$ cat config.mk
export PLATFORM = asap7
export DESIGN_NAME = gpu_pixel_writer
export DESIGN_NICKNAME = d
export VERILOG_FILES = /design/src/rtl/gpu_pixel_writer.sv
export SDC_FILE = /design/constraint.sdc
export NUM_CORES = 1
export LEC_CHECK = 0
export BUFFER_PORTS_ARGS = -buffer_cell BUFx3_ASAP7_75t_R
export CORE_ASPECT_RATIO = 0.75
export CORE_MARGIN = 2.5
export CORE_UTILIZATION = 30
export CORNER = BC
export DETAILED_ROUTE_END_ITERATION = 7
export PLACE_DENSITY_LB_ADDON = 0.2
export SKIP_LAST_GASP = 1
export SYNTH_ARGS = -nofsm -noshare
export SYNTH_HDL_FRONTEND = slang
export SYNTH_SLANG_ARGS = --single-unit
$ cat constraint.sdc
# times in ps, capacitances in fF
create_clock -name clk -period 342 [get_ports clk]
set_input_delay 17.1 -clock clk [delete_from_list [all_inputs] [get_ports clk]]
set_output_delay 17.1 -clock clk [all_outputs]
set_load 1 [all_outputs]
$ cat src/rtl/gpu_pixel_writer.sv
// -----------------------------------------------------------------------------
// gpu_pixel_writer
//
// Consumer end of the GPU pixel output stream. Accepts one pixel per
// valid/ready handshake, drops off-screen coordinates (counting them),
// converts (x, y) to a linear frame-buffer address, buffers address+data in a
// small FIFO and drains the FIFO through a single-outstanding write
// request/acknowledge interface toward the frame-buffer memory controller.
//
// Ports:
//   clk, rst        clock, asynchronous active-high reset
//   pix_valid_i     pixel present on x_i/y_i/r_i/g_i/b_i
//   pix_ready_o     block accepts a pixel this cycle (FIFO not full)
//   x_i, y_i        pixel column / row
//   r_i, g_i, b_i   colour channels
//   mem_wr_o        write request (held until mem_ack_i)
//   mem_addr_o      linear address y*SCREEN_WIDTH + x
//   mem_data_o      {r, g, b}, r in the MSBs
//   mem_ack_i       memory has taken the current write
//   idle_o          FIFO empty and no write outstanding
//   drop_count_o    saturating count of discarded off-screen pixels
//   dbg_state_o     current write FSM state (0 = IDLE, 1 = WRITE)
//
// Handshakes:
//   Input : a pixel transfers on a rising edge where pix_valid_i and
//           pix_ready_o are both high. pix_ready_o depends only on the
//           registered FIFO count, never on mem_ack_i. Off-screen pixels
//           still transfer (and are then discarded).
//   Output: mem_wr_o high means mem_addr_o/mem_data_o carry a write that
//           stays stable until a rising edge with mem_ack_i high completes
//           it. mem_ack_i is ignored while mem_wr_o is low.
// -----------------------------------------------------------------------------
module gpu_pixel_writer #(
  parameter int WIDTH_BITS    = 10,
  parameter int HEIGHT_BITS   = 9,
  parameter int CHANNEL_BITS  = 8,
  parameter int SCREEN_WIDTH  = 640,
  parameter int SCREEN_HEIGHT = 480,
  parameter int ADDR_BITS     = 19,
  parameter int FIFO_DEPTH    = 4
) (
  input  logic                      clk,
  input  logic                      rst,
  input  logic                      pix_valid_i,
  output logic                      pix_ready_o,
  input  logic [WIDTH_BITS-1:0]     x_i,
  input  logic [HEIGHT_BITS-1:0]    y_i,
  input  logic [CHANNEL_BITS-1:0]   r_i,
  input  logic [CHANNEL_BITS-1:0]   g_i,
  input  logic [CHANNEL_BITS-1:0]   b_i,
  output logic                      mem_wr_o,
  output logic [ADDR_BITS-1:0]      mem_addr_o,
  output logic [3*CHANNEL_BITS-1:0] mem_data_o,
  input  logic                      mem_ack_i,
  output logic                      idle_o,
  output logic [7:0]                drop_count_o,
  output logic                      dbg_state_o
);

  localparam int DATA_BITS = 3 * CHANNEL_BITS;
  localparam int PTR_BITS  = (FIFO_DEPTH > 1) ? $clog2(FIFO_DEPTH) : 1;

  localparam logic [PTR_BITS-1:0] PTR_ONE = PTR_BITS'(1);
  localparam logic [PTR_BITS:0]   CNT_ONE = (PTR_BITS + 1)'(1);
  localparam logic [PTR_BITS:0]   CNT_MAX = (PTR_BITS + 1)'(FIFO_DEPTH);

  typedef enum logic {
    S_IDLE  = 1'b0,
    S_WRITE = 1'b1
  } state_t;

  // ---------------------------------------------------------------------------
  // Registers
  // ---------------------------------------------------------------------------
  state_t                r_state;
  logic                  r_mem_wr;
  logic [ADDR_BITS-1:0]  r_mem_addr;
  logic [DATA_BITS-1:0]  r_mem_data;
  logic [7:0]            r_drop_count;

  logic [ADDR_BITS-1:0]  r_fifo_addr [FIFO_DEPTH];
  logic [DATA_BITS-1:0]  r_fifo_data [FIFO_DEPTH];
  logic [PTR_BITS-1:0]   r_wptr;
  logic [PTR_BITS-1:0]   r_rptr;
  logic [PTR_BITS:0]     r_count;

  // ---------------------------------------------------------------------------
  // Combinational decode
  // ---------------------------------------------------------------------------
  logic                  w_full;
  logic                  w_empty;
  logic                  w_accept;
  logic                  w_onscreen;
  logic                  w_push;
  logic                  w_pop;
  logic [ADDR_BITS-1:0]  w_addr;
  logic [DATA_BITS-1:0]  w_data;

  assign w_full   = (r_count == CNT_MAX);
  assign w_empty  = (r_count == '0);
  assign w_accept = pix_valid_i && !w_full;

  assign w_onscreen = (32'(x_i) < 32'(SCREEN_WIDTH)) &&
                      (32'(y_i) < 32'(SCREEN_HEIGHT));

  assign w_push = w_accept && w_onscreen;

  // Pop whenever the output register is free: either idle, or the current
  // write is being acknowledged this edge (back-to-back, no bubble). Uses the
  // registered count only, so a pixel pushed this edge is never popped with it.
  assign w_pop = !w_empty && ((r_state == S_IDLE) || mem_ack_i);

  // Arithmetic in ADDR_BITS context gives the required truncation directly.
  assign w_addr = ADDR_BITS'(y_i) * ADDR_BITS'(SCREEN_WIDTH) + ADDR_BITS'(x_i);
  assign w_data = {r_i, g_i, b_i};

  // ---------------------------------------------------------------------------
  // FIFO storage (no reset needed: contents are qualified by r_count)
  // ---------------------------------------------------------------------------
  always_ff @(posedge clk) begin
    if (w_push) begin
      r_fifo_addr[r_wptr] <= w_addr;
      r_fifo_data[r_wptr] <= w_data;
    end
  end

  // ---------------------------------------------------------------------------
  // FIFO pointers and occupancy
  // ---------------------------------------------------------------------------
  always_ff @(posedge clk or posedge rst) begin
    if (rst) begin
      r_wptr  <= '0;
      r_rptr  <= '0;
      r_count <= '0;
    end else begin
      if (w_push) begin
        r_wptr <= r_wptr + PTR_ONE;
      end
      if (w_pop) begin
        r_rptr <= r_rptr + PTR_ONE;
      end
      case ({w_push, w_pop})
        2'b10:   r_count <= r_count + CNT_ONE;
        2'b01:   r_count <= r_count - CNT_ONE;
        default: r_count <= r_count;
      endcase
    end
  end

  // ---------------------------------------------------------------------------
  // Off-screen drop counter (saturating)
  // ---------------------------------------------------------------------------
  always_ff @(posedge clk or posedge rst) begin
    if (rst) begin
      r_drop_count <= 8'd0;
    end else if (w_accept && !w_onscreen && (r_drop_count != 8'hFF)) begin
      r_drop_count <= r_drop_count + 8'd1;
    end
  end

  // ---------------------------------------------------------------------------
  // Write FSM with registered memory-side outputs
  // ---------------------------------------------------------------------------
  always_ff @(posedge clk or posedge rst) begin
    if (rst) begin
      r_state    <= S_IDLE;
      r_mem_wr   <= 1'b0;
      r_mem_addr <= '0;
      r_mem_data <= '0;
    end else begin
      case (r_state)
        S_IDLE: begin
          if (!w_empty) begin
            r_mem_addr <= r_fifo_addr[r_rptr];
            r_mem_data <= r_fifo_data[r_rptr];
            r_mem_wr   <= 1'b1;
            r_state    <= S_WRITE;
          end
        end
        S_WRITE: begin
          if (mem_ack_i) begin
            if (!w_empty) begin
              r_mem_addr <= r_fifo_addr[r_rptr];
              r_mem_data <= r_fifo_data[r_rptr];
              r_mem_wr   <= 1'b1;
            end else begin
              r_mem_wr <= 1'b0;
              r_state  <= S_IDLE;
            end
          end
        end
        default: begin
          r_mem_wr <= 1'b0;
          r_state  <= S_IDLE;
        end
      endcase
    end
  end

  // ---------------------------------------------------------------------------
  // Outputs
  // ---------------------------------------------------------------------------
  assign pix_ready_o  = !w_full;
  assign idle_o       = (r_state == S_IDLE) && w_empty;
  assign mem_wr_o     = r_mem_wr;
  assign mem_addr_o   = r_mem_addr;
  assign mem_data_o   = r_mem_data;
  assign drop_count_o = r_drop_count;
  assign dbg_state_o  = r_state;

endmodule

* Word level (Yosys, flattened, before mapping)
Memories as Yosys holds them, arrays and structs flattened. Index checks and enable logic that the tools add are counted.
Storage, ports and cells: register bits after elaboration 60, memory bits (writable) 172, word-level logic and storage cells 55, memories kept 2
Cells by class: add/sub/neg operators 6, multiply operators 1, magnitude comparators 2, equal/unequal tests 6, muxes and demuxes 15, bitwise gates (word level) 1, reduce and logical (&&, ||, !) cells 14
Memories:
- r_fifo_data | words 4, bits a word 24, rd ports 1, clocked after Yosys merged registers in 0, write ports 1, RTL line 82 | logic [DATA_BITS-1:0] r_fifo_data [FIFO_DEPTH];
- r_fifo_addr | words 4, bits a word 19, rd ports 1, clocked after Yosys merged registers in 0, write ports 1, RTL line 81 | logic [ADDR_BITS-1:0] r_fifo_addr [FIFO_DEPTH];
Operators with widths (count):
- $mux W24 | 2
- $pmux W24 S2 | 1
- $mux W19 | 2
- $pmux W19 S2 | 1
- $add A19 B10 Y19 | 1
- $mul A9 B3 Y12 const B | 1
- $lt A10 B10 Y1 const B | 1
- $lt A9 B9 Y1 const B | 1
- $add A8 B1 Y8 const B | 1
- $ne A8 B8 Y1 const B | 1
- $logic_and A1 B1 Y1 | 7
- $mux W1 | 6
- $pmux W3 S2 | 1
- $add A2 B1 Y2 const B | 2
- $ne A2 B2 Y1 const B | 2
- $pmux W1 S2 | 2
- $add A3 B1 Y3 const B | 1
- $eq A3 B3 Y1 const B | 1
- $logic_not A1 Y1 | 3
- $logic_not A3 Y1 | 1
- $sub A3 B1 Y3 const B | 1
- $eq A2 B1 Y1 const B | 1
- $eq A2 B2 Y1 const B | 1
- $reduce_and A2 Y1 | 1
- 3 further kinds | 3

* Longest topological paths before layout
Gate-level depths: netlist of the first run.
depth in word-level cells 6, gate-level depth with buffers 11

* Worst setup path before layout of the first run
No wires, ideal clock.
path kind input port to flip-flop, start point input port y_i[5], end point memory r_fifo_addr[0][17], setup time 15.0 ps, arrival 266.4 ps, data required time 327.0 ps, path slack 60.5 ps, stages on the path 11, cell sequence BUFx4f AND2x2 FAx1 BUFx2 OR4x1 AO31x2 NAND3x1 AND5x1 OA211x2 XNOR2x1 AO21x2
Between the ends: cells in the longest elaborated chain, start to end 5, elaborated cells between the ends (all ways) 7, those cells by class add/sub: 1; mul: 1; order compare: 1; mux: 2; reduce/logical: 2
RTL lines:
- start: declaration | RTL line 47 | input logic [HEIGHT_BITS-1:0] y_i,
- parallel branches: the longest is 5 deep, another holds $add A19 B10 Y19
- end: declaration | RTL line 81
Parallel ways; which one is timed is not known.

* Final worst setup path of the first run
start point register r_count[0], end point memory r_fifo_data[3][8] (netlist bit)
Between the ends: cells in the longest elaborated chain, start to end 6
RTL lines:
- start: declaration | RTL line 85 | logic [PTR_BITS:0] r_count;
- start signal: assignment | RTL line 143 | 2'b10: r_count <= r_count + CNT_ONE;
- start signal: assignment | RTL line 144 | 2'b01: r_count <= r_count - CNT_ONE;
- start signal: assignment | RTL line 145 | default: r_count <= r_count;
- $eq A3 B3 Y1 | RTL line 99 | assign w_full = (r_count == CNT_MAX);
- $logic_not A1 Y1 | RTL line 101 | assign w_accept = pix_valid_i && !w_full;
- $logic_and A1 B1 Y1 | RTL line 101
- $logic_and A1 B1 Y1 | RTL line 106 | assign w_push = w_accept && w_onscreen;
- $mux W1 | RTL line 121 | if (w_push) begin
- $mux W1 (not written as such) | RTL line 123 | r_fifo_data[r_wptr] <= w_data;
- end: declaration | RTL line 82
Every way passes these cells.

==> impl_results.html, run 1 <==
<table>
<tr><th>Metric</th><th>Value</th></tr>
<tr><th colspan="2">Run status</th></tr>
<tr><td>Outcome</td><td>finished, final reports clean</td></tr>
<tr><th colspan="2">Synthesis</th></tr>
<tr><td>Number of distinct library cell variants in the gate-level netlist after synthesis</td><td>39</td></tr>
<tr><td>Share of the synthesized area in the top cell type</td><td>0.3110</td></tr>
<tr><td>Post-synth top flop</td><td>DFFHQNx1</td></tr>
<tr><td>Share of flip-flops with an asynchronous set or reset</td><td>0.2586</td></tr>
<tr><td>Gate Count Post-Synth</td><td>1,226</td></tr>
<tr><td>Synthesized cell area</td><td>161.3 um^2</td></tr>
<tr><td>FF+latch count, synth</td><td>232</td></tr>
<tr><td>Top cells by area in the synthesized netlist</td><td>DFFHQNx1 31%, DFFASRHQNx1 14%, AO21x1 9.4%</td></tr>
<tr><td>Sequential area share after synthesis</td><td>0.4520</td></tr>
<tr><td>Cell with the most instances after synthesis</td><td>AO21x1</td></tr>
<tr><td>Cell type with the highest aggregate area in the netlist</td><td>DFFHQNx1</td></tr>
<tr><td>Leading post-synthesis cells by instance count</td><td>174 x AO21x1, 172 x DFFHQNx1, 137 x INVx1, 104 x NAND2x1, 102 x NOR2x1</td></tr>
<tr><td>Average cell area after synthesis</td><td>0.1316 um^2</td></tr>
<tr><td>Synthesis warning total</td><td>1</td></tr>
<tr><th colspan="2">Critical path</th></tr>
<tr><td>Kind of critical path</td><td>register to register</td></tr>
<tr><td>End of the worst register-to-register path</td><td>r_fifo_data[3][8]</td></tr>
<tr><td>Source of the critical timing path</td><td>r_count[0]</td></tr>
<tr><td>Register-to-register setup slack</td><td>69 ps</td></tr>
<tr><td>Number of cells traversed by the worst register-to-register path</td><td>8</td></tr>
<tr><td>Category of the worst setup path capture point</td><td>register</td></tr>
<tr><td>Largest fanout on the critical path</td><td>41</td></tr>
<tr><td>Crit path required time</td><td>400 ps</td></tr>
<tr><td>Category of the worst setup path launch point</td><td>register</td></tr>
<tr><td>WP data arrival</td><td>331 ps</td></tr>
<tr><td>FF-to-FF Start</td><td>r_count[0]</td></tr>
<tr><td>Termination of the worst setup path</td><td>r_fifo_data[3][8]</td></tr>
<tr><th colspan="2">Global routing</th></tr>
<tr><td>Vias in the first global route</td><td>10.09k</td></tr>
<tr><td>First-pass GRT wire length</td><td>5.566 mm</td></tr>
<tr><td>Largest net degree at the start of global routing</td><td>112</td></tr>
<tr><td>Overall global routing resource usage</td><td>0.05355</td></tr>
<tr><td>Leftover overflow at the end of global routing</td><td>0</td></tr>
<tr><th colspan="2">Clock network</th></tr>
<tr><td>Number of levels the H-tree was split into</td><td>1</td></tr>
<tr><td>Clock tree from TritonCTS</td><td>done</td></tr>
<tr><td>CTS Buf Count</td><td>14</td></tr>
<tr><td>Bufs on Longest Clock Path</td><td>3</td></tr>
<tr><td>Cell at the root of the clock tree</td><td>BUFx8</td></tr>
<tr><td>Clock transition at the registers of the reported paths</td><td>15 ps</td></tr>
<tr><td>Post-cts repair resize count</td><td>0</td></tr>
<tr><td>Skew-Pair Late Insertion Delay</td><td>64 ps</td></tr>
<tr><td>Clk sink count</td><td>232</td></tr>
<tr><th colspan="2">Detailed routing</th></tr>
<tr><td>Antenna violation net count after detailed routing</td><td>0</td></tr>
<tr><td>Drt wl/cell</td><td>2.177 um</td></tr>
<tr><td>Number of vias in the routed layout</td><td>11.05k</td></tr>
<tr><td>Total M3 wirelength after detailed routing</td><td>1.595 mm</td></tr>
<tr><td>Initial DRT Pass Iterations</td><td>4</td></tr>
<tr><td>WL M4</td><td>210 um</td></tr>
<tr><td>Post-route M2 wirelength</td><td>1.724 mm</td></tr>
<tr><td>Vias per cell</td><td>6.609</td></tr>
<tr><td>Remaining design rule violation count</td><td>0</td></tr>
<tr><td>Total Wirelength</td><td>3.640 mm</td></tr>
<tr><td>Initial DRC Count</td><td>163</td></tr>
<tr><th colspan="2">STA</th></tr>
<tr><td>Setup repair after global routing missed its margin</td><td>false</td></tr>
<tr><td>Worst Hold Slack</td><td>2.240 ps</td></tr>
<tr><td>Hold Violations, Final</td><td>0</td></tr>
<tr><td>Slew margin rel.</td><td>0.5169</td></tr>
<tr><td>Post-layout minimum cycle time</td><td>273.0 ps</td></tr>
<tr><td>Setup TNS</td><td>0 ps</td></tr>
<tr><td>Achievable Freq</td><td>3663 MHz</td></tr>
<tr><td>Pin slew with the least headroom to its limit</td><td>154.6 ps</td></tr>
<tr><td>Count of final max-slew check failures</td><td>0</td></tr>
<tr><td>Clock skew after layout</td><td>5.806 ps</td></tr>
<tr><td>Final critical-path share of the clock period</td><td>0.7983</td></tr>
<tr><td>Final setup violation count</td><td>0</td></tr>
<tr><th colspan="2">Die</th></tr>
<tr><td>Number of top-level pins</td><td>102</td></tr>
<tr><td>Number of rows created at floorplan</td><td>73</td></tr>
<tr><td>Floorplan die height</td><td>25.08 um</td></tr>
<tr><td>Die footprint</td><td>796.9 um^2</td></tr>
<tr><td>CORE AREA</td><td>526.8 um^2</td></tr>
<tr><td>DIE WIDTH</td><td>31.77 um</td></tr>
<tr><td>Initial standard-cell utilization of the core</td><td>0.3061</td></tr>
<tr><th colspan="2">Power</th></tr>
<tr><td>Power Total</td><td>5.643 mW</td></tr>
<tr><td>Worst IR Drop VDD</td><td>9.084 mV</td></tr>
<tr><td>Lkg Pwr</td><td>111.4 nW</td></tr>
<tr><td>Pwr dens</td><td>29,750 nW/um^2</td></tr>
<tr><th colspan="2">Flow run</th></tr>
<tr><td>Max-cap violation count</td><td>0</td></tr>
<tr><th colspan="2">Layout</th></tr>
<tr><td>Inserted Diodes</td><td>0</td></tr>
<tr><td>Total Nets Final</td><td>1,532</td></tr>
<tr><td>Final standard cell utilization of the core</td><td>0.3601</td></tr>
<tr><td>Area growth syn-to-layout</td><td>17.62%</td></tr>
<tr><td>Cell area after layout</td><td>189.7 um^2</td></tr>
<tr><td>Fraction of final layout cells sized beyond drive strength 1</td><td>0.3653</td></tr>
<tr><th colspan="2">Hold path</th></tr>
<tr><td>Path type of the worst min-delay path</td><td>input port to async pin</td></tr>
<tr><th colspan="2">Placed design</th></tr>
<tr><td>Area post-placement</td><td>174.2 um^2</td></tr>
<tr><td>Final GP Congestion</td><td>0.5230</td></tr>
<tr><td>Total of buffers placed on input and output ports</td><td>101</td></tr>
<tr><td>Total half-perimeter wirelength after legalization and detailed placement</td><td>2.366 mm</td></tr>
</table>
logic make-up (layout without fill, tap and decap cells):
logic type / count (synthesis) / in the layout / synth area share
flip-flops: 232 / 232 / 0.4520
other: 1 / 60 / 0.0002712
AND/OR/NAND/NOR: 389 / 389 / 0.2155
buffers and inverters: 221 / 425 / 0.07774
XOR/XNOR: 36 / 36 / 0.03625
adder cells (fa/ha/maj): 7 / 7 / 0.007503
AO/OA/AOI/OAI: 340 / 340 / 0.2107
power breakdown:
| group | switching, mW | total (mW) | leakage, nW | internal (mW) |
|---|---|---|---|---|
| logic | 1.12 | 2.58 | 72.7 | 1.45 |
| clock network | 0.375 | 0.785 | 5.12 | 0.410 |
| registers | 0.342 | 2.28 | 33.5 | 1.94 |
cell type report:
class                   instances  area (um^2)
fillers                      2554        337.1
well taps                     183        5.336
multi-input cells             772        75.85
clock buffers                  21        5.045
inverters                     138        6.153
tie cells                      60        2.624
clock inverters                 3       0.2916
repair buffers                263        21.51
flip-flops and latches        232        72.90
through the flow:
step	setup WS, ps	std cells
floorplan	60.53	1285
finish	68.99	1672
global placement	44.33	1509
global route	57.70	1672
CTS	72.25	1672
detailed placement	44.08	1509
registers in the layout (all words and copies together) (netlist names), 2 cells and up:
signal        flops
r_rptr            2
mem_addr_o       19
drop_count_o      8
r_wptr            2
r_count           3
r_fifo_addr      76
mem_data_o       24
r_fifo_data      96
layout by cell type (no fill, tap or decap), types with 60 or more instances in the layout:
cell type    synthesis  final
NOR2x1             102    102
DFFHQNx1           172    172
DFFASRHQNx1         60     60
NAND2x1            104    104
OA21x2              87     87
BUFx3                6    115
AND2x2              84     84
BUFx2               73    142
AO21x1             174    174
INVx1              137    136
TIEHIx1              1     60
what timing repair did:
item | in CTS | in global routing
endpoints found under the setup margin | 0 | 0
setup buffers | 0 | 0
hold endpoints to repair | 168 | 0
hold buffers | 139 | 0
worst max-delay path, stage by stage, from the launching register on:
cell and delay [ps]:
DFFASRHQNx1 54, NAND2x1 23, OA21x2 24, AND2x2 23
AND3x2 23, BUFx3 32, NOR2x1 17, AO21x1 19
BUFx2 14
worst min-delay path by stage:
stage | from | endpoint | slack [ps] | depth (start not counted)
floorplan | b_i[0] | r_fifo_data[1][0] | 21 | 1
global placement | g_i[2] | r_fifo_data[0][10] | 35 | 2
detailed placement | g_i[2] | r_fifo_data[0][10] | 35 | 2
CTS | b_i[6] | r_fifo_data[0][6] | 2 | 5
global route | y_i[0] | r_fifo_addr[2][7] | 1 | 4
finish | rst | mem_data_o[15] | 2 | 4
routing by layer:
layer	up-vias	track usage	part of all wire
M7	-	0	0
M6	0	0	0
M5	2	0.01110	0.030
M4	83	0.01316	0.058
M3	390	0.09782	0.44
M2	6163	0.1393	0.47
M1	4412	-	-
Power figures use the tool's default switching activity.
==> run 2: changes to the inputs <==
==> constraint.sdc (replaced) <==
# times in ps, capacitances in fF
create_clock -name clk -period 270 [get_ports clk]
set_input_delay 13.5 -clock clk [delete_from_list [all_inputs] [get_ports clk]]
set_output_delay 13.5 -clock clk [all_outputs]
set_load 1 [all_outputs]
==> impl_results.html, run 2 (synthesis results as in run 1) <==
<table>
<tr><th>Metric</th><th>Value</th></tr>
<tr><th colspan="2">STA</th></tr>
<tr><td>Achievable Freq</td><td>3917 MHz (was 3663 MHz)</td></tr>
<tr><td>Final critical-path share of the clock period</td><td>0.9455 (was 0.7983)</td></tr>
<tr><td>Count of final max-slew check failures</td><td>0 (unchanged)</td></tr>
<tr><td>Final setup violation count</td><td>0 (unchanged)</td></tr>
<tr><td>Pin slew with the least headroom to its limit</td><td>136.8 ps (was 154.6 ps)</td></tr>
<tr><td>Hold Violations, Final</td><td>0 (unchanged)</td></tr>
<tr><td>Slew margin rel.</td><td>0.5726 (was 0.5169)</td></tr>
<tr><td>Post-layout minimum cycle time</td><td>255.3 ps (was 273.0 ps)</td></tr>
<tr><td>Setup repair after global routing missed its margin</td><td>false (unchanged)</td></tr>
<tr><td>Worst Hold Slack</td><td>3.964 ps (was 2.240 ps)</td></tr>
<tr><td>Clock skew after layout</td><td>6.251 ps (was 5.806 ps)</td></tr>
<tr><td>Setup TNS</td><td>0 ps (unchanged)</td></tr>
<tr><th colspan="2">Critical path</th></tr>
<tr><td>Crit path required time</td><td>319 ps (was 400 ps)</td></tr>
<tr><td>Category of the worst setup path capture point</td><td>register (unchanged)</td></tr>
<tr><td>Kind of critical path</td><td>register to register (unchanged)</td></tr>
<tr><td>Category of the worst setup path launch point</td><td>register (unchanged)</td></tr>
<tr><td>WP data arrival</td><td>305 ps (was 331 ps)</td></tr>
<tr><td>Largest fanout on the critical path</td><td>5 (was 41)</td></tr>
<tr><td>Register-to-register setup slack</td><td>15 ps (was 69 ps)</td></tr>
<tr><th colspan="2">Global routing</th></tr>
<tr><td>Overall global routing resource usage</td><td>0.05506 (was 0.05355)</td></tr>
<tr><td>Largest net degree at the start of global routing</td><td>72 (was 112)</td></tr>
<tr><td>First-pass GRT wire length</td><td>5.711 mm (was 5.566 mm)</td></tr>
<tr><td>Vias in the first global route</td><td>10.33k (was 10.09k)</td></tr>
<tr><td>Leftover overflow at the end of global routing</td><td>0 (unchanged)</td></tr>
<tr><th colspan="2">Clock network</th></tr>
<tr><td>Post-cts repair resize count</td><td>0 (unchanged)</td></tr>
<tr><td>Skew-Pair Late Insertion Delay</td><td>65 ps (was 64 ps)</td></tr>
<tr><td>Clock transition at the registers of the reported paths</td><td>15 ps (about the same)</td></tr>
<tr><td>Cell at the root of the clock tree</td><td>BUFx8 (unchanged)</td></tr>
<tr><td>CTS Buf Count</td><td>14 (unchanged)</td></tr>
<tr><td>Bufs on Longest Clock Path</td><td>3 (unchanged)</td></tr>
<tr><td>Clock tree from TritonCTS</td><td>done (unchanged)</td></tr>
<tr><td>Clk sink count</td><td>232 (unchanged)</td></tr>
<tr><td>Number of levels the H-tree was split into</td><td>1 (unchanged)</td></tr>
<tr><th colspan="2">Layout</th></tr>
<tr><td>Inserted Diodes</td><td>0 (unchanged)</td></tr>
<tr><td>Final standard cell utilization of the core</td><td>0.3698 (was 0.3601)</td></tr>
<tr><td>Most common library cell in the layout ignoring fill and taps</td><td>AO21x1 (unchanged)</td></tr>
<tr><td>Area occupied by multi-input gates</td><td>75.90 um^2 (was 75.85 um^2)</td></tr>
<tr><td>Fillers</td><td>2,602 (was 2,554)</td></tr>
<tr><td>Total Nets Final</td><td>1,584 (was 1,532)</td></tr>
<tr><td>Commonest cells after routing, fill and taps aside</td><td>174 x AO21x1, 172 x DFFHQNx1, 168 x BUFx2 (was 174 x AO21x1, 172 x DFFHQNx1, 142 x BUFx2)</td></tr>
<tr><td>Flip-flop and latch area</td><td>72.90 um^2 (unchanged)</td></tr>
<tr><td>Area growth syn-to-layout</td><td>20.80% (was 17.62%)</td></tr>
<tr><td>Max reg flops</td><td>96 (unchanged)</td></tr>
<tr><td>Fraction of final layout cells sized beyond drive strength 1</td><td>0.3868 (was 0.3653)</td></tr>
<tr><td>Biggest register</td><td>r_fifo_data (unchanged)</td></tr>
<tr><th colspan="2">Flow run</th></tr>
<tr><td>Max-cap violation count</td><td>0 (unchanged)</td></tr>
<tr><th colspan="2">Detailed routing</th></tr>
<tr><td>Initial DRC Count</td><td>222 (was 163)</td></tr>
<tr><td>Total Wirelength</td><td>3.718 mm (was 3.640 mm)</td></tr>
<tr><td>Initial DRT Pass Iterations</td><td>4 (unchanged)</td></tr>
<tr><td>Total M3 wirelength after detailed routing</td><td>1.720 mm (was 1.595 mm)</td></tr>
<tr><td>Number of vias in the routed layout</td><td>11.14k (was 11.05k)</td></tr>
<tr><td>Drt wl/cell</td><td>2.157 um (was 2.177 um)</td></tr>
<tr><td>Post-route M2 wirelength</td><td>1.667 mm (was 1.724 mm)</td></tr>
<tr><td>Vias per cell</td><td>6.461 (was 6.609)</td></tr>
<tr><td>Remaining design rule violation count</td><td>0 (unchanged)</td></tr>
<tr><td>Antenna violation net count after detailed routing</td><td>0 (unchanged)</td></tr>
<tr><td>WL M4</td><td>221 um (was 210 um)</td></tr>
<tr><th colspan="2">Power</th></tr>
<tr><td>Sequential power share</td><td>0.397 (was 0.404)</td></tr>
<tr><td>Net switching power figure</td><td>2.346 mW (was 1.841 mW)</td></tr>
<tr><td>Gate power share</td><td>0.461 (was 0.457)</td></tr>
<tr><td>Worst IR Drop VDD</td><td>9.713 mV (was 9.084 mV)</td></tr>
<tr><td>Cell internal power dissipation</td><td>4.896 mW (was 3.801 mW)</td></tr>
<tr><td>Lkg Pwr</td><td>116.0 nW (was 111.4 nW)</td></tr>
<tr><td>Part of the total power dissipated in the clock network</td><td>0.141 (was 0.139)</td></tr>
<tr><td>Pwr dens</td><td>37,170 nW/um^2 (was 29,750 nW/um^2)</td></tr>
<tr><td>Switching Share</td><td>0.3239 (was 0.3263)</td></tr>
<tr><th colspan="2">Hold path</th></tr>
<tr><td>Path type of the worst min-delay path</td><td>input port to register (was input port to async pin)</td></tr>
<tr><th colspan="2">Placed design</th></tr>
<tr><td>Final GP Congestion</td><td>0.5287 (was 0.5230)</td></tr>
<tr><td>Total of buffers placed on input and output ports</td><td>101 (unchanged)</td></tr>
<tr><td>Total half-perimeter wirelength after legalization and detailed placement</td><td>2.434 mm (was 2.366 mm)</td></tr>
<tr><th colspan="2">Die</th></tr>
<tr><td>Initial standard-cell utilization of the core</td><td>0.3061 (unchanged)</td></tr>
<tr><td>Number of top-level pins</td><td>102 (unchanged)</td></tr>
<tr><td>Floorplan die height</td><td>25.08 um (unchanged)</td></tr>
<tr><td>Number of rows created at floorplan</td><td>73 (unchanged)</td></tr>
<tr><td>CORE AREA</td><td>526.8 um^2 (unchanged)</td></tr>
<tr><td>DIE WIDTH</td><td>31.77 um (unchanged)</td></tr>
<tr><td>Die footprint</td><td>796.9 um^2 (unchanged)</td></tr>
<tr><th colspan="2">Run status</th></tr>
<tr><td>Outcome</td><td>finished, final reports clean (unchanged)</td></tr>
</table>
-- run 2: worst max-delay path, stage by stage, from the launching register on --
cell and delay (ps):
DFFASRHQNx1 54, NAND2x1 23, OA21x2 23, BUFx2 16, OAI21x1 9, OR2x2 19, OR3x1 24, OR2x2 22
OR4x1 28, XNOR2x2 21
-- run 2: per-layer routing --
metal / part of all wire / vias up / track usage
M7: 0 / - / 0
M6: 0 / 0 / 0
M5: 0.029 / 0 / 0.01071
M4: 0.059 / 88 / 0.01336
M3: 0.46 / 369 / 0.1066
M2: 0.45 / 6169 / 0.1369
M1: - / 4513 / -
-- run 2: final timing paths --
kind	startpoint	endpoint	cells past startpoint
setup / recovery	r_count[0]	drop_count_o[6]	9
hold / removal	g_i[2]	r_fifo_data[3][10]	5
max in group asynchronous	rst	mem_addr_o[15]	6
setup reg to reg	r_count[0]	drop_count_o[6]	9
min in group asynchronous	rst	mem_data_o[13]	5
hold reg to reg	r_fifo_addr[3][8]	r_fifo_addr[3][8]	1
-- run 2: area by class of cell --
cell class / count / area share
tie: 60 / 0.01347
clock buffer: 21 / 0.02731
multi-input combinational: 772 / 0.3896
tap: 183 / 0.02739
timing repair buffer: 315 / 0.1352
clock inverter: 3 / 0.001272
inverter: 138 / 0.03158
sequential: 232 / 0.3742
-- run 2: power groups by stage --
| stage | sequential (mW) | clock (mW) | combinational [mW] |
|---|---|---|---|
| finish | 2.88 | 1.02 | 3.34 |
| global route | 2.92 | 1.08 | 3.54 |
| CTS | 2.88 | 1.04 | 3.38 |
| detailed placement | 2.92 | 0 | 3.21 |
| global placement | 2.92 | 0 | 3.20 |
| floorplan | 2.88 | 0 | 2.66 |
-- run 2: repair_timing --
action / CTS / global route
setup buffers: 0 / 0
hold buffers: 167 / 0
endpoints found under the hold margin: 175 / 0
endpoints found under the setup margin: 0 / 0
-- run 2: metrics by stage --
stage | setup slack [ps] | cells | power, mW | instance area (um^2)
6_report | 14.72 | 1724 | 7.242 | 194.8
3_3_place_gp | 3.543 | 1533 | 6.120 | 177.1
5_1_grt | 4.674 | 1724 | 7.530 | 194.8
2_1_floorplan | 1.074 | 1285 | 5.533 | 164.0
4_1_cts | 12.41 | 1724 | 7.299 | 194.8
3_5_place_dp | 2.456 | 1533 | 6.129 | 177.1
==> run 3: changes to the inputs <==
--- a/config.mk
+++ b/config.mk
@@ -12,6 +12,7 @@
 export CORNER = BC
 export DETAILED_ROUTE_END_ITERATION = 7
 export PLACE_DENSITY_LB_ADDON = 0.2
+export RECOVER_POWER = 50
 export SKIP_LAST_GASP = 1
 export SYNTH_ARGS = -nofsm -noshare
 export SYNTH_HDL_FRONTEND = slang
==> impl_results.html, run 3 (synthesis results as in run 1) <==
<table>
<tr><th>Metric</th><th>Value</th></tr>
<tr><th colspan="2">Run status</th></tr>
<tr><td>Outcome</td><td>finished, final reports clean (unchanged)</td></tr>
<tr><th colspan="2">Power</th></tr>
<tr><td>Part of the total power dissipated in the clock network</td><td>0.143 (was 0.141)</td></tr>
<tr><td>Worst IR Drop VDD</td><td>9.683 mV (was 9.713 mV)</td></tr>
<tr><td>Gate power share</td><td>0.456 (was 0.461)</td></tr>
<tr><td>Net switching power figure</td><td>2.337 mW (was 2.346 mW)</td></tr>
<tr><td>Sequential power share</td><td>0.401 (was 0.397)</td></tr>
<tr><td>Switching Share</td><td>0.3258 (was 0.3239)</td></tr>
<tr><td>Pwr dens</td><td>37,040 nW/um^2 (was 37,170 nW/um^2)</td></tr>
<tr><td>Cell internal power dissipation</td><td>4.836 mW (was 4.896 mW)</td></tr>
<tr><td>Lkg Pwr</td><td>114.1 nW (was 116.0 nW)</td></tr>
<tr><th colspan="2">Clock network</th></tr>
<tr><td>Clock transition at the registers of the reported paths</td><td>15 ps (about the same)</td></tr>
<tr><td>Number of levels the H-tree was split into</td><td>1 (unchanged)</td></tr>
<tr><td>Post-CTS repair timing setup buffer count</td><td>0 (unchanged)</td></tr>
<tr><td>Post-cts repair resize count</td><td>0 (unchanged)</td></tr>
<tr><td>Clk sink count</td><td>232 (unchanged)</td></tr>
<tr><td>Cell at the root of the clock tree</td><td>BUFx8 (unchanged)</td></tr>
<tr><td>Clock tree from TritonCTS</td><td>done (unchanged)</td></tr>
<tr><td>Bufs on Longest Clock Path</td><td>3 (unchanged)</td></tr>
<tr><td>Skew-Pair Late Insertion Delay</td><td>65 ps (about the same)</td></tr>
<tr><td>CTS Buf Count</td><td>14 (unchanged)</td></tr>
<tr><th colspan="2">STA</th></tr>
<tr><td>Clock skew after layout</td><td>5.982 ps (was 6.251 ps)</td></tr>
<tr><td>Hold Violations, Final</td><td>0 (unchanged)</td></tr>
<tr><td>Count of final max-slew check failures</td><td>0 (unchanged)</td></tr>
<tr><td>Post-layout minimum cycle time</td><td>256.2 ps (was 255.3 ps)</td></tr>
<tr><td>Slew margin rel.</td><td>0.3282 (was 0.5726)</td></tr>
<tr><td>Setup TNS</td><td>0 ps (unchanged)</td></tr>
<tr><td>Min setup slack post-route</td><td>13.79 ps (was 14.72 ps)</td></tr>
<tr><td>Setup repair after global routing missed its margin</td><td>false (unchanged)</td></tr>
<tr><td>Final setup violation count</td><td>0 (unchanged)</td></tr>
<tr><td>Final critical-path share of the clock period</td><td>0.9489 (was 0.9455)</td></tr>
<tr><td>Achievable Freq</td><td>3903 MHz (was 3917 MHz)</td></tr>
<tr><td>Pin slew with the least headroom to its limit</td><td>215.0 ps (was 136.8 ps)</td></tr>
<tr><th colspan="2">Global routing</th></tr>
<tr><td>GRT M2 Usage</td><td>0.1369 (unchanged)</td></tr>
<tr><td>First-pass GRT wire length</td><td>5.711 mm (unchanged)</td></tr>
<tr><td>Vias in the first global route</td><td>10.33k (unchanged)</td></tr>
<tr><td>Largest net degree at the start of global routing</td><td>72 (unchanged)</td></tr>
<tr><td>Overall global routing resource usage</td><td>0.05506 (unchanged)</td></tr>
<tr><td>M4 track demand over resource in global routing</td><td>0.01336 (unchanged)</td></tr>
<tr><td>GR M3 Demand/Resource</td><td>0.1066 (unchanged)</td></tr>
<tr><td>Most congested layer reported by global routing</td><td>M2 (unchanged)</td></tr>
<tr><td>Leftover overflow at the end of global routing</td><td>0 (unchanged)</td></tr>
<tr><th colspan="2">Hold path</th></tr>
<tr><td>Start point of the worst hold path</td><td>g_i[2] (unchanged)</td></tr>
<tr><td>Min-Delay Path Depth</td><td>5 (unchanged)</td></tr>
<tr><td>Hold Path End</td><td>r_fifo_data[3][10] (unchanged)</td></tr>
<tr><td>Path type of the worst min-delay path</td><td>input port to register (unchanged)</td></tr>
<tr><th colspan="2">Die</th></tr>
<tr><td>Number of top-level pins</td><td>102 (unchanged)</td></tr>
<tr><td>Number of rows created at floorplan</td><td>73 (unchanged)</td></tr>
<tr><td>Floorplan die height</td><td>25.08 um (unchanged)</td></tr>
<tr><td>CORE AREA</td><td>526.8 um^2 (unchanged)</td></tr>
<tr><td>Initial standard-cell utilization of the core</td><td>0.3061 (unchanged)</td></tr>
<tr><td>DIE WIDTH</td><td>31.77 um (unchanged)</td></tr>
<tr><td>Die footprint</td><td>796.9 um^2 (unchanged)</td></tr>
<tr><th colspan="2">Detailed routing</th></tr>
<tr><td>Initial DRT Pass Iterations</td><td>4 (unchanged)</td></tr>
<tr><td>Number of vias in the routed layout</td><td>11.19k (was 11.14k)</td></tr>
<tr><td>Antenna violation net count after detailed routing</td><td>0 (unchanged)</td></tr>
<tr><td>Initial DRC Count</td><td>197 (was 222)</td></tr>
<tr><td>Total Wirelength</td><td>3.718 mm (unchanged)</td></tr>
<tr><td>Vias per cell</td><td>6.493 (was 6.461)</td></tr>
<tr><td>Remaining design rule violation count</td><td>0 (unchanged)</td></tr>
<tr><td>Drt wl/cell</td><td>2.157 um (unchanged)</td></tr>
<tr><th colspan="2">Placed design</th></tr>
<tr><td>Total of buffers placed on input and output ports</td><td>101 (unchanged)</td></tr>
<tr><td>Total half-perimeter wirelength after legalization and detailed placement</td><td>2.434 mm (unchanged)</td></tr>
<tr><td>Pre-CTS setup slack</td><td>2.456 ps (unchanged)</td></tr>
<tr><td>Area post-placement</td><td>177.1 um^2 (unchanged)</td></tr>
<tr><td>Final GP Congestion</td><td>0.5287 (unchanged)</td></tr>
<tr><th colspan="2">Critical path</th></tr>
<tr><td>Category of the worst setup path launch point</td><td>register (unchanged)</td></tr>
<tr><td>Cells along the critical path</td><td>NAND2x1 &gt; OA21x2 &gt; BUFx2 &gt; OAI21x1 &gt; OR2x2 &gt; OR3x1 &gt; OR2x2 &gt; OR4x1 &gt; XNOR2x2 (unchanged)</td></tr>
<tr><td>Crit path required time</td><td>319 ps (about the same)</td></tr>
<tr><td>Number of cells traversed by the worst register-to-register path</td><td>9 (unchanged)</td></tr>
<tr><td>Kind of critical path</td><td>register to register (unchanged)</td></tr>
<tr><td>Top delay family on crit path</td><td>simple AND/OR/NAND/NOR gates (unchanged)</td></tr>
<tr><td>WP data arrival</td><td>305 ps (about the same)</td></tr>
<tr><td>Category of the worst setup path capture point</td><td>register (unchanged)</td></tr>
<tr><td>Source of the critical timing path</td><td>r_count[0] (unchanged)</td></tr>
<tr><td>Most frequent CP cell</td><td>OR2x2 (unchanged)</td></tr>
<tr><td>Count of buffer and inverter cells on the critical path</td><td>1 (unchanged)</td></tr>
<tr><td>Slowest cell delay on critical path</td><td>54 ps (about the same)</td></tr>
<tr><td>FF-to-FF Start</td><td>r_count[0] (unchanged)</td></tr>
<tr><td>Register-to-register setup slack</td><td>14 ps (was 15 ps)</td></tr>
<tr><td>Slowest cell on the critical path</td><td>DFFASRHQNx1 (unchanged)</td></tr>
<tr><td>Largest fanout on the critical path</td><td>5 (unchanged)</td></tr>
<tr><td>End of the worst register-to-register path</td><td>drop_count_o[6] (unchanged)</td></tr>
<tr><th colspan="2">Layout</th></tr>
<tr><td>Biggest register</td><td>r_fifo_data (unchanged)</td></tr>
<tr><td>Fraction of final layout cells sized beyond drive strength 1</td><td>0.3855 (was 0.3868)</td></tr>
<tr><td>Fillers</td><td>2,638 (was 2,602)</td></tr>
<tr><td>Cell area after layout</td><td>193.7 um^2 (was 194.8 um^2)</td></tr>
<tr><td>Most common library cell in the layout ignoring fill and taps</td><td>BUFx2 (was AO21x1)</td></tr>
<tr><td>Area growth syn-to-layout</td><td>20.08% (was 20.80%)</td></tr>
<tr><td>Final standard cell utilization of the core</td><td>0.3676 (was 0.3698)</td></tr>
<tr><td>Max reg flops</td><td>96 (unchanged)</td></tr>
<tr><td>Inserted Diodes</td><td>0 (unchanged)</td></tr>
<tr><td>Commonest cells after routing, fill and taps aside</td><td>234 x BUFx2, 174 x AO21x1, 172 x DFFHQNx1 (was 174 x AO21x1, 172 x DFFHQNx1, 168 x BUFx2)</td></tr>
<tr><td>Total Nets Final</td><td>1,584 (unchanged)</td></tr>
<tr><th colspan="2">Flow run</th></tr>
<tr><td>Max-cap violation count</td><td>0 (unchanged)</td></tr>
</table>
==> run 3: cell count changes in the layout (fill, tap and decap cells not counted) <==
cell / before / now
BUFx2: 168 / 234
BUFx3: 132 / 69
BUFx6f: 15 / 12
AND3x1: 23 / 24
AND3x2: 4 / 3
INVx1: 136 / 137
INVx2: 1 / 0
==> run 3: through the flow <==
stage / cells / power [mW] / hold WS [ps]
after CTS: 1724 / 7.299 / 0.03023
final: 1724 / 7.173 / 4.098
after detailed placement: 1533 / 6.129 / 31.36
after global placement: 1533 / 6.120 / 31.43
after floorplan: 1285 / 5.533 / 17.08
after global routing: 1724 / 7.460 / 0.8556
==> run 3: layout make-up <==
cell class	count	area (um^2)	area share
clock buffers	21	5.322	0.02748
clock inverters	3	0.2479	0.001280
inverters	138	6.138	0.03169
multi-input cells	772	75.89	0.3919
flip-flops and latches	232	72.90	0.3764
well taps	183	5.336	0.02755
tie cells	60	2.624	0.01355
repair buffers	315	25.21	0.1302
==> run 3: power by group through the flow <==
stage | logic (mW) | clock network [mW] | registers [mW]
floorplan | 2.66 | 0 | 2.88
global placement | 3.20 | 0 | 2.92
detailed placement | 3.21 | 0 | 2.92
CTS | 3.38 | 1.04 | 2.88
global route | 3.47 | 1.08 | 2.92
finish | 3.27 | 1.02 | 2.88
==> run 3: worst max path at each step <==
stage / end / slack (ps) / cells past startpoint
2_1_floorplan: r_fifo_addr[3][17] / 1 / 11
3_3_place_gp: r_fifo_addr[1][18] / 4 / 12
3_5_place_dp: r_fifo_addr[2][17] / 2 / 10
4_1_cts: drop_count_o[6] / 12 / 9
5_1_grt: drop_count_o[6] / 5 / 9
6_report: drop_count_o[6] / 14 / 9
==> run 3: repair_timing <==
| action | in CTS | in global routing |
|---|---|---|
| hold endpoints to repair | 175 | 0 |
| hold buffers | 167 | 0 |
| endpoints found under the setup margin | 0 | 0 |
==> run 3: per-layer routing <==
| metal | routed length [um] | up-vias |
|---|---|---|
| M1 | - | 4512 |
| M2 | 1660 | 6203 |
| M3 | 1722 | 391 |
| M4 | 231 | 88 |
| M5 | 104 | 0 |
| M6 | 0 | 0 |
| M7 | 0 | - |
==> run 3: tightest hold or removal path, delay by kind of cell <==
| kind | cells | cell delay [ps] |
|---|---|---|
| compound gates | 1 | 15 |
| buf+inv | 4 | 48 |
